`src/rtl/alu_arbiter.sv`:
```
// Two-requester arbiter in front of a shared combinational ALU, with a one-entry result stage.
// Define ALU_ARB_FIXED_PRIO_EN for fixed priority (req0 wins); the default build is round-robin.
//
// state | meaning
// EMPTY | no result pending, any grant may issue
// FULL0 | result in rsp_data belongs to requester 0
// FULL1 | result in rsp_data belongs to requester 1
module alu_arbiter #(
  parameter int REG_WIDTH = 32
) (
  input  logic                 clk,
  input  logic                 rst_n,
  input  logic                 req0_valid,
  output logic                 req0_ready,
  input  logic [2:0]           req0_sel,
  input  logic [REG_WIDTH-1:0] req0_a,
  input  logic [REG_WIDTH-1:0] req0_b,
  input  logic                 req1_valid,
  output logic                 req1_ready,
  input  logic [2:0]           req1_sel,
  input  logic [REG_WIDTH-1:0] req1_a,
  input  logic [REG_WIDTH-1:0] req1_b,
  output logic                 rsp0_valid,
  input  logic                 rsp0_ready,
  output logic                 rsp1_valid,
  input  logic                 rsp1_ready,
  output logic [REG_WIDTH-1:0] rsp_data,
  output logic [2:0]           alu_sel,
  output logic [REG_WIDTH-1:0] alu_a,
  output logic [REG_WIDTH-1:0] alu_b,
  input  logic [REG_WIDTH-1:0] alu_res
);

  typedef enum logic [1:0] {
    EMPTY = 2'd0,
    FULL0 = 2'd1,
    FULL1 = 2'd2
  } state_t;

  state_t               state_q, state_d;
  logic [REG_WIDTH-1:0] rsp_data_q;
  logic                 drained;
  logic                 can_issue;
  logic                 grant_vld;
  logic                 grant_id;
`ifndef ALU_ARB_FIXED_PRIO_EN
  logic                 rr_last_q;
`endif

  always_comb begin
    drained    = 1'b0;
    can_issue  = 1'b0;
    grant_vld  = 1'b0;
    grant_id   = 1'b0;
    state_d    = state_q;
    req0_ready = 1'b0;
    req1_ready = 1'b0;
    alu_sel    = '0;
    alu_a      = '0;
    alu_b      = '0;

    drained = ((state_q == FULL0) && rsp0_ready) || ((state_q == FULL1) && rsp1_ready);
    // Nothing may be accepted while reset is held, even though state is already EMPTY.
    can_issue = rst_n && ((state_q == EMPTY) || drained);
    grant_vld = can_issue && (req0_valid || req1_valid);
`ifdef ALU_ARB_FIXED_PRIO_EN
    grant_id = !req0_valid;
`else
    grant_id = (req0_valid && req1_valid) ? !rr_last_q : req1_valid;
`endif

    if (grant_vld) begin
      if (grant_id) begin
        req1_ready = 1'b1;
        alu_sel    = req1_sel;
        alu_a      = req1_a;
        alu_b      = req1_b;
        state_d    = FULL1;
      end else begin
        req0_ready = 1'b1;
        alu_sel    = req0_sel;
        alu_a      = req0_a;
        alu_b      = req0_b;
        state_d    = FULL0;
      end
    end else if (drained) begin
      state_d = EMPTY;
    end
  end

  always_ff @(posedge clk or negedge rst_n) begin
    if (!rst_n) begin
      state_q    <= EMPTY;
      rsp_data_q <= '0;
    end else begin
      state_q <= state_d;
      if (grant_vld) rsp_data_q <= alu_res;
    end
  end

`ifndef ALU_ARB_FIXED_PRIO_EN
  // Reset to 1 so requester 0 wins the first contention.
  always_ff @(posedge clk or negedge rst_n) begin
    if (!rst_n)         rr_last_q <= 1'b1;
    else if (grant_vld) rr_last_q <= grant_id;
  end
`endif

  assign rsp0_valid = (state_q == FULL0);
  assign rsp1_valid = (state_q == FULL1);
  assign rsp_data   = rsp_data_q;

endmodule

```
`config.mk`:
```
export PLATFORM = ihp-sg13g2
export DESIGN_NAME = alu_arbiter
export DESIGN_NICKNAME = d
export VERILOG_FILES = /design/src/rtl/alu_arbiter.sv
export SDC_FILE = /design/constraint.sdc
export NUM_CORES = 1
export LEC_CHECK = 0
export BUFFER_PORTS_ARGS = -buffer_cell sg13g2_buf_2
export CAP_MARGIN = 20
export CELL_PAD_IN_SITES_DETAIL_PLACEMENT = 2
export CELL_PAD_IN_SITES_GLOBAL_PLACEMENT = 2
export CORE_ASPECT_RATIO = 1.5
export CORE_MARGIN = 20
export CORE_UTILIZATION = 22
export DETAILED_ROUTE_END_ITERATION = 16
export PLACE_DENSITY_LB_ADDON = 0.1
export SLEW_MARGIN = 40
export SYNTH_ARGS = -nofsm -noshare
export SYNTH_HDL_FRONTEND = slang
export SYNTH_SLANG_ARGS = --single-unit
```
`constraint.sdc`:
```
create_clock -name clk -period 3 [get_ports clk]
set_clock_uncertainty 0.2 [all_clocks]
set_input_delay 0.3 -clock clk [delete_from_list [all_inputs] [get_ports clk]]
set_output_delay 0.3 -clock clk [all_outputs]
set_load 0.05 [all_outputs]
```
==> flow_metrics.py, run 1 <==
metrics = {
    "clock_network": {
        "cts_hold_buf": 0,
        "cts.sinks": 35,
        "cts_resized": 0,
        "path_clk_slew_ns": 0.03,
        "clockBufferDepth": 2,
        "clockRootBuffer": "buf_8",
        "htree_levels": 3,
        "numCtsBuffers": 9,
        "insertion_delay_ns": 0.17,
        "cts_setup_buffers": 0,
        "cts_tree": "built",
    },
    "sta": {
        "setup_viol": 0,
        "layout_setup_ws_ns": 0.8419,
        "clock.fmax_mhz": 463.4,
        "fin_crit_ns": 2.158,
        "setup_tns_ns": 0,
        "hold_ws_ns": 0.1159,
        "fin_crit_sh_pct": 71.94,
        "grt_setup_unrepaired": "false",
        "relSlewSlack_pct": 88.82,
        "finalHoldViolCount": 0,
        "worst_slew_pin_slew_ns": 0.2803,
        "drv_fanout": 0,
        "drv_slew": 0,
    },
    "setup_path": {
        "crit_type": "in -> out",
        "cp_data_arrival_time_ns": 1.66,
        "end_kind": "primary output",
        "max_stage_delay_ns": 0.24,
        "crit_chain": "buf_2 > inv_1 > o21ai_1 > buf_1 > buf_1 > buf_1 > nand3_1 > a21oi_1 > buf_2",
        "worst_ep_required_time_ns": 2.50,
        "slowest_stage": "o21ai_1",
        "crit_path_frequent_cell": "buf_1",
        "path_max_fanout": 8,
        "cp-start-kind": "input pin",
    },
    "global_route": {
        "grt_max_degree": 9,
        "grt_pass1_wl_um": 30730,
        "track_usage_pct": 8.422,
        "first_global_vias": 3724,
        "grt_antenna_before_repair": 0,
        "overflow": 0,
    },
    "layout": {
        "fin_area_um2": 7317,
        "seq_area_um2": 1715,
        "nets": 800,
        "fillers": 1468,
        "areaGrowthSynthToFinish_pct": 60.93,
        "multi_input_area_um2": 2473,
        "drive_above_1_share_pct": 45.64,
        "diodes": 0,
    },
    "routing": {
        "drt_iter0_drc": 113,
        "ant_nets": 0,
        "wl_metal2_um": 11840,
        "drt_first_pass_iters": 4,
        "wirelength_um": 21870,
        "drcViolationCount": 0,
        "wl_metal4_um": 136,
        "via_per_inst": 5.260,
        "wl_per_cell_um": 34.66,
        "route.vias.total": 3319,
        "dr_wl_metal3_um": 9893,
    },
    "power_and_ir_drop": {
        "p_comb_share_pct": 54.0,
        "power_frac_clock_pct": 11.8,
        "switching_share_pct": 43.93,
        "powerDensity_nw_per_um2": 411.2,
        "power_frac_seq_pct": 34.2,
        "ir_drop_mv": 6.713,
        "power_mw": 3.009,
        "p_switching_mw": 1.322,
        "p_leak_nw": 808.6,
        "p_int_mw": 1.686,
    },
    "placed_design": {
        "portBuffers": 274,
        "pre_cts_ws_ns": 0.8467,
        "place_congestion": 0.6233,
        "place_hpwl_um": 19520,
        "placed_area_um2": 7078,
    },
    "die": {
        "rows": 45,
        "core_um2": 19920,
        "tap_cells": 0,
        "die_w_um": 157.4,
        "start_util_pct": 22.82,
        "ios": 275,
        "die_h_um": 216.1,
        "dieArea_um2": 34010,
    },
    "yosys": {
        "synth_seq_cells": 35,
        "yosysSeqAreaShare_pct": 37.71,
        "ys_top_cells_by_area": "dfrbpq_1 (38%), a21oi_1 (13%), nand3_1 (13%), mux2_1 (13%), nand2_1 (11%)",
        "syn_avg_cell_area_um2": 14.03,
        "synth_top_area_share_pct": 37.71,
        "synthCells": 324,
        "yosysWarnings": 1,
        "yosys.area.top_type": "dfrbpq_1",
        "synth_area_um2": 4547,
        "synthesis.nets": 496,
        "ys_types": 20,
    },
    "hold_path": {
        "min_path_type": "reg -> reg",
    },
    "flow_run": {
        "maxCapViolCount": 0,
    },
    "outcome": {
        "outcome": "finished, final reports clean",
    },
}
[state kept, by name (all words and copies together), names as in the netlist]
signal	count
rsp_data	32
state_q	2
rr_last_q	1
[cells in the mapped netlist, drive strengths merged]
| library cell | count |
|---|---|
| a21oi | 68 |
| nand2 | 68 |
| nand3 | 67 |
| dfrbpq | 35 |
| buf | 34 |
| mux2 | 32 |
| nor2b | 7 |
| inv | 3 |
| a21o | 2 |
| nand2b | 2 |
| o21ai | 2 |
| a22oi | 1 |
| and2 | 1 |
| nor2 | 1 |
| nor3 | 1 |
[cell usage in the layout (no fill, tap or decap), types with 2 or more instances in the layout]
master / synthesis / routed
mux2_1: 32 / 32
inv_1: 3 / 8
nand2_1: 68 / 68
nand3_1: 67 / 67
nor2b_2: 2 / 2
dfrbpq_1: 35 / 35
buf_2: 13 / 276
buf_8: 4 / 9
nand2b_1: 2 / 2
nor2b_1: 5 / 5
a21oi_1: 67 / 67
a21o_1: 2 / 2
buf_1: 16 / 51
o21ai_1: 2 / 2
[power by group through the flow]
stage               registers, mW  clock network, mW  logic, mW
floorplan                    1.37                  0      0.770
global placement             1.02                  0       1.63
detailed placement           1.03                  0       1.64
CTS                          1.03              0.360       1.65
global route                 1.05              0.380       1.73
finish                       1.03              0.355       1.62
[through the flow]
stage | std cells | utilization [%]
4_1_cts | 631 | 36.73
5_1_grt | 631 | 36.73
2_1_floorplan | 324 | -
6_report | 631 | 36.73
3_3_place_gp | 617 | 35.53
3_5_place_dp | 617 | 35.53
[path summary, 6_finish.rpt]
check                           cells after the start  slack [ns]                  endpoint                startpoint
worst min register to register                      1        0.12  rsp_data[30]$_DFFE_PN0P_  rsp_data[30]$_DFFE_PN0P_
worst min-delay path                                1        0.12  rsp_data[30]$_DFFE_PN0P_  rsp_data[30]$_DFFE_PN0P_
max in group asynchronous                           4        1.74   rsp_data[8]$_DFFE_PN0P_                     rst_n
worst max register to register                      6        1.40  rsp_data[12]$_DFFE_PN0P_    state_q[1]$_DFFE_PN0P_
worst max-delay path                                9        0.84                 alu_b[26]                req0_valid
min in group asynchronous                           1        0.13    state_q[0]$_DFFE_PN0P_                     rst_n
[worst max-delay path, delay by kind of cell]
| family | cells | cell delay, ns |
|---|---|---|
| and+or+nand+nor | 1 | 0.13 |
| buffers and inverters | 6 | 0.87 |
| AOI/OAI and AO/OA | 2 | 0.36 |
[logic make-up (layout without fill, tap and decap cells)]
group / Yosys count / after routing / share of synthesized area, %
buffers and inverters: 37 / 344 / 7.901
AOI/OAI and AO/OA: 73 / 73 / 14.88
DFF: 35 / 35 / 37.71
and+or+nand+nor: 147 / 147 / 26.74
muxes: 32 / 32 / 12.77
[layer usage]
layer   track usage, %  part of all wire (%)  vias up
Metal1               -                     -     1763
Metal2           21.17                    54     1528
Metal3           13.22                    45       28
Metal4               0                  0.62        0
Metal5               0                     0        -
[final cells by class]
class                      count  share of cell area, %
clock buffer                   9                  2.901
sequential                    35                  23.43
inverter                       3                 0.2232
clock inverter                 5                 0.3719
multi-input combinational    252                  33.80
timing repair buffer         327                  39.28
Note: power is estimated with default switching activity, not from simulation.
==> run 2, diff against run 1 <==
--- a/config.mk
+++ b/config.mk
@@ -11,7 +11,7 @@
 export CELL_PAD_IN_SITES_GLOBAL_PLACEMENT = 2
 export CORE_ASPECT_RATIO = 1.5
 export CORE_MARGIN = 20
-export CORE_UTILIZATION = 22
+export CORE_UTILIZATION = 20
 export DETAILED_ROUTE_END_ITERATION = 16
 export PLACE_DENSITY_LB_ADDON = 0.1
 export SLEW_MARGIN = 40
==> constraint.sdc (replaced) <==
create_clock -name clk -period 2.3 [get_ports clk]
set_clock_uncertainty 0.2 [all_clocks]
set_input_delay 0.23 -clock clk [delete_from_list [all_inputs] [get_ports clk]]
set_output_delay 0.23 -clock clk [all_outputs]
set_load 0.05 [all_outputs]
==> run 2 against run 1 <==
Compared with the run above:
- worst setup slack lost 0.40 ns
- count of clock-buffer cells in the layout is the same
- worst hold slack lost 0.067 ns
- via count grew 3.3%
- power grew 32%
- sequential share of layout area shrank 0.22 points
- register-to-register slack lost 0.70 ns
==> flow_metrics.py, run 2 (synthesis results as in run 1) <==
metrics = {
    "routing": {
        "wirelength_um": 22280,
        "ant_nets": 0,
        "via_per_inst": 5.373,
        "drt_first_pass_iters": 4,
        "wl_per_cell_um": 34.92,
        "dr_wl_metal3_um": 9928,
        "drt_iter0_drc": 158,
        "wl_metal4_um": 310,
        "wl_metal2_um": 12040,
        "drcViolationCount": 0,
        "route.vias.total": 3428,
    },
    "clock_network": {
        "cts_resized": 0,
        "htree_levels": 3,
        "cts_setup_buffers": 0,
        "cts.sinks": 35,
        "numCtsBuffers": 9,
        "cts_tree": "built",
        "path_clk_slew_ns": 0.03,
        "insertion_delay_ns": 0.17,
        "clockBufferDepth": 2,
        "clockRootBuffer": "buf_8",
        "cts_hold_buf": 0,
    },
    "global_route": {
        "first_global_vias": 3736,
        "grt_max_degree": 9,
        "overflow": 0,
        "track_usage_pct": 7.969,
        "grt_antenna_before_repair": 0,
        "grt_pass1_wl_um": 31260,
    },
    "sta": {
        "setup_tns_ns": 0,
        "grt_setup_unrepaired": "false",
        "setup_viol": 0,
        "relSlewSlack_pct": 89.10,
        "fin_crit_ns": 1.858,
        "hold_ws_ns": 0.04890,
        "worst_slew_pin_slew_ns": 0.2732,
        "layout_setup_ws_ns": 0.4416,
        "finalHoldViolCount": 0,
        "drv_fanout": 0,
        "fin_crit_sh_pct": 80.80,
        "drv_slew": 0,
        "clock.fmax_mhz": 538.1,
    },
    "die": {
        "tap_cells": 0,
        "ios": 275,
        "die_h_um": 224.7,
        "rows": 48,
        "start_util_pct": 20.39,
        "die_w_um": 163.1,
        "dieArea_um2": 36650,
        "core_um2": 22300,
    },
    "setup_path": {
        "slowest_stage": "a22oi_1",
        "crit_chain": "nand2b_1 > a22oi_1 > buf_2 > buf_4 > buf_1 > a21oi_1 > buf_2",
        "path_max_fanout": 8,
        "crit_path_frequent_cell": "buf_2",
        "crit_type": "reg -> out",
        "cp_data_arrival_time_ns": 1.43,
        "critPathBufInv": 4,
        "max_stage_delay_ns": 0.24,
        "cp_top_family": "buffers and inverters",
        "cp-start-kind": "flip-flop",
        "worst_ep_required_time_ns": 1.87,
        "end_kind": "primary output",
    },
    "layout": {
        "layout_commonest_cell": "buf_2",
        "diodes": 0,
        "final_core_util_pct": 33.13,
        "seq_area_um2": 1715,
        "nets": 807,
        "mostFrequentLayoutCells": "buf_2 (282), nand2_1 (68), nand3_1 (67), a21oi_1 (67), buf_1 (51)",
        "areaGrowthSynthToFinish_pct": 62.45,
        "drive_above_1_share_pct": 46.24,
        "fillers": 1673,
        "multi_input_area_um2": 2473,
        "largest_register_ff_count": 32,
    },
    "power_and_ir_drop": {
        "power_frac_seq_pct": 33.8,
        "p_switching_mw": 1.741,
        "powerDensity_nw_per_um2": 535.9,
        "p_leak_nw": 949.7,
        "power_mw": 3.959,
        "ir_drop_mv": 7.076,
        "p_comb_share_pct": 54.4,
        "switching_share_pct": 43.98,
        "power_frac_clock_pct": 11.8,
        "p_int_mw": 2.217,
    },
    "outcome": {
        "outcome": "finished, final reports clean",
    },
    "hold_path": {
        "min_path_type": "in -> reg",
    },
    "flow_run": {
        "maxCapViolCount": 0,
    },
    "placed_design": {
        "pre_cts_ws_ns": 0.4217,
        "portBuffers": 274,
        "place_hpwl_um": 19830,
        "place_congestion": 0.6004,
    },
}
==> run 2: power by group through the flow <==
stage                     clock (mW)  sequential [mW]  combinational, mW
after floorplan                    0             1.79               1.00
after global placement             0             1.34               2.15
after detailed placement           0             1.35               2.17
after CTS                      0.475             1.34               2.18
after global routing           0.501             1.36               2.28
final                          0.467             1.34               2.15
==> run 2: routing by layer <==
layer	vias up	GRT usage [%]	share of wire [%]
Metal5	-	0	0
Metal3	44	12.11	45
Metal1	1775	-	-
Metal4	0	0	1.4
Metal2	1609	20.65	54
==> run 2: layout make-up <==
class	count	area share [%]
Multi-Input combinational cell	252	33.48
Clock inverter	5	0.3685
Inverter	3	0.2211
Timing Repair Buffer	334	39.84
Sequential cell	35	23.21
Clock buffer	9	2.874
==> run 2: worst paths after layout <==
check | start | endpoint | slack, ns | cells past startpoint
worst max-delay path | state_q[1]$_DFFE_PN0P_ | alu_a[13] | 0.44 | 7
worst min-delay path | alu_res[5] | rsp_data[5]$_DFFE_PN0P_ | 0.05 | 2
worst max register to register | state_q[1]$_DFFE_PN0P_ | rsp_data[18]$_DFFE_PN0P_ | 0.70 | 6
worst min register to register | rsp_data[14]$_DFFE_PN0P_ | rsp_data[14]$_DFFE_PN0P_ | 0.12 | 1
max in group asynchronous | rst_n | rsp_data[18]$_DFFE_PN0P_ | 0.83 | 5
min in group asynchronous | rst_n | rsp_data[27]$_DFFE_PN0P_ | 0.09 | 1
==> run 2: metrics by stage <==
step / cell area, µm² / std cells
final: 7386 / 638
after global routing: 7386 / 638
after CTS: 7386 / 638
after detailed placement: 7147 / 624
after global placement: 7147 / 624
after floorplan: 4547 / 324
==> run 3, diff against run 2 <==
==> constraint.sdc (replaced) <==
create_clock -name clk -period 1.8 [get_ports clk]
set_clock_uncertainty 0.2 [all_clocks]
set_input_delay 0.18 -clock clk [delete_from_list [all_inputs] [get_ports clk]]
set_output_delay 0.18 -clock clk [all_outputs]
set_load 0.05 [all_outputs]
==> run 3 against run 2 <==
Compared with the run above:
- count of clock-buffer cells in the layout unchanged
- sequential cell count unchanged
- combinational power increased by 33%
- power increased by 31%
- largest cell class unchanged
==> flow_metrics.py, run 3 (synthesis results as in run 1) <==
metrics = {
    "outcome": {
        "outcome": "finished, final reports clean",
    },
    "routing": {
        "via_per_inst": 5.315,
        "wl_metal2_um": 12220,
        "wl_metal4_um": 532,
        "drt_iter0_drc": 139,
        "dr_wl_metal3_um": 10070,
        "drcViolationCount": 0,
        "wl_per_cell_um": 34.51,
        "ant_nets": 0,
        "drt_first_pass_iters": 4,
        "route.vias.total": 3513,
        "wirelength_um": 22810,
    },
    "flow_run": {
        "maxCapViolCount": 0,
    },
    "power_and_ir_drop": {
        "ir_drop_mv": 7.302,
        "switching_share_pct": 43.32,
        "powerDensity_nw_per_um2": 660.2,
        "p_comb_share_pct": 55.4,
        "power_frac_seq_pct": 33.0,
        "p_switching_mw": 2.243,
        "power_frac_clock_pct": 11.6,
        "p_int_mw": 2.934,
        "power_mw": 5.178,
        "p_leak_nw": 926.7,
    },
    "layout": {
        "diodes": 0,
        "mostFrequentLayoutCells": "buf_2 (281), nand2_1 (68), nand3_1 (67)",
        "fillers": 1675,
        "nets": 830,
        "largest_register_ff_count": 32,
        "areaGrowthSynthToFinish_pct": 72.51,
        "final_core_util_pct": 35.18,
        "layout_commonest_cell": "buf_2",
        "drive_above_1_share_pct": 46.44,
        "instances_no_fill": 661,
    },
    "placed_design": {
        "placed_cells": 630,
        "portBuffers": 274,
        "place_congestion": 0.6144,
        "place_hpwl_um": 19930,
    },
    "sta": {
        "relSlewSlack_pct": 90.76,
        "setup_tns_ns": 0,
        "worst_slew_pin_slew_ns": 0.2317,
        "finalHoldViolCount": 0,
        "fin_crit_sh_pct": 95.61,
        "setup_viol": 0,
        "hold_ws_ns": 0.006770,
        "fin_crit_ns": 1.721,
        "drv_fanout": 0,
        "clock.fmax_mhz": 581.1,
        "drv_slew": 0,
    },
    "clock_network": {
        "clockRootBuffer": "buf_8",
        "cts.sinks": 35,
        "insertion_delay_ns": 0.17,
        "cts_tree": "built",
        "numCtsBuffers": 9,
        "htree_levels": 3,
        "clockBufferDepth": 2,
        "path_clk_slew_ns": 0.03,
    },
    "die": {
        "core_um2": 22300,
        "dieArea_um2": 36650,
        "rows": 48,
        "die_w_um": 163.1,
        "ios": 275,
        "tap_cells": 0,
        "start_util_pct": 20.39,
        "die_h_um": 224.7,
    },
    "global_route": {
        "first_global_vias": 3952,
        "grt_max_degree": 9,
        "overflow": 0,
        "track_usage_pct": 8.153,
        "grt_antenna_before_repair": 0,
        "grt_pass1_wl_um": 32180,
    },
    "hold_path": {
        "min_path_type": "in -> async",
    },
    "setup_path": {
        "cp_data_arrival_time_ns": 1.34,
        "crit_type": "reg -> out",
        "cp-start-kind": "flip-flop",
        "end_kind": "primary output",
        "path_max_fanout": 8,
        "worst_ep_required_time_ns": 1.42,
    },
}
[run 3: path summary, 6_finish.rpt]
path	cells past startpoint	end	slack (ns)	from
setup / recovery	8	alu_a[13]	0.08	rr_last_q$_DFFE_PN1P_
hold / removal	1	state_q[0]$_DFFE_PN0P_	0.007	rst_n
setup reg to reg	7	rsp_data[18]$_DFFE_PN0P_	0.33	state_q[1]$_DFFE_PN0P_
hold reg to reg	1	rsp_data[14]$_DFFE_PN0P_	0.11	rsp_data[14]$_DFFE_PN0P_
max in group asynchronous	5	rsp_data[13]$_DFFE_PN0P_	0.50	rst_n
min in group clk	2	rsp_data[8]$_DFFE_PN0P_	0.01	alu_res[8]
[run 3: timing repair]
| item | CTS | global route |
|---|---|---|
| endpoints found under the setup margin | 8 | 23 |
| cloned | 0 | 0 |
| resized for setup | 3 | 7 |
| hold buffers | 11 | 4 |
| pin swaps | 0 | 2 |
| setup buffers | 0 | 2 |
| hold endpoints to repair | 11 | 4 |
[run 3: critical path, stage by stage, from the launching register on]
cell and delay (ns):
dfrbpq_1 0.19, o21ai_1 0.16, buf_8 0.13, buf_8 0.07
buf_2 0.12, buf_4 0.14, nand3_1 0.09, a21oi_1 0.11
buf_2 0.17
[run 3: final cells by class]
cell class,count,area [µm²],area share [%]
Inverter,3,16.33,0.2082
Sequential cell,35,1715,21.86
Clock buffer,9,212.3,2.706
Clock inverter,5,27.22,0.3470
Timing Repair Buffer,357,3395,43.28
Multi-Input combinational cell,252,2478,31.60
[run 3: stage by stage]
step | instance area [µm²] | setup WS, ns
CTS | 7720 | 0.05339
detailed placement | 7292 | 0.002321
floorplan | 4547 | 0.4179
global placement | 7285 | 0.1913
global route | 7844 | -0.008716
finish | 7844 | 0.07907
[run 3: power groups by stage]
stage               logic, mW  registers (mW)  clock network (mW)
finish                   2.87            1.71               0.598
global route             3.05            1.74               0.640
CTS                      2.88            1.71               0.609
detailed placement       2.85            1.72                   0
global placement         2.83            1.71                   0
floorplan                1.28            2.28                   0
[run 3: layer usage]
| metal | vias up | part of all wire (%) | global-route usage (%) |
|---|---|---|---|
| Metal5 | - | 0 | 0 |
| Metal4 | 0 | 2.3 | 0.5243 |
| Metal3 | 33 | 44 | 12.39 |
| Metal2 | 1653 | 54 | 20.60 |
| Metal1 | 1827 | - | - |
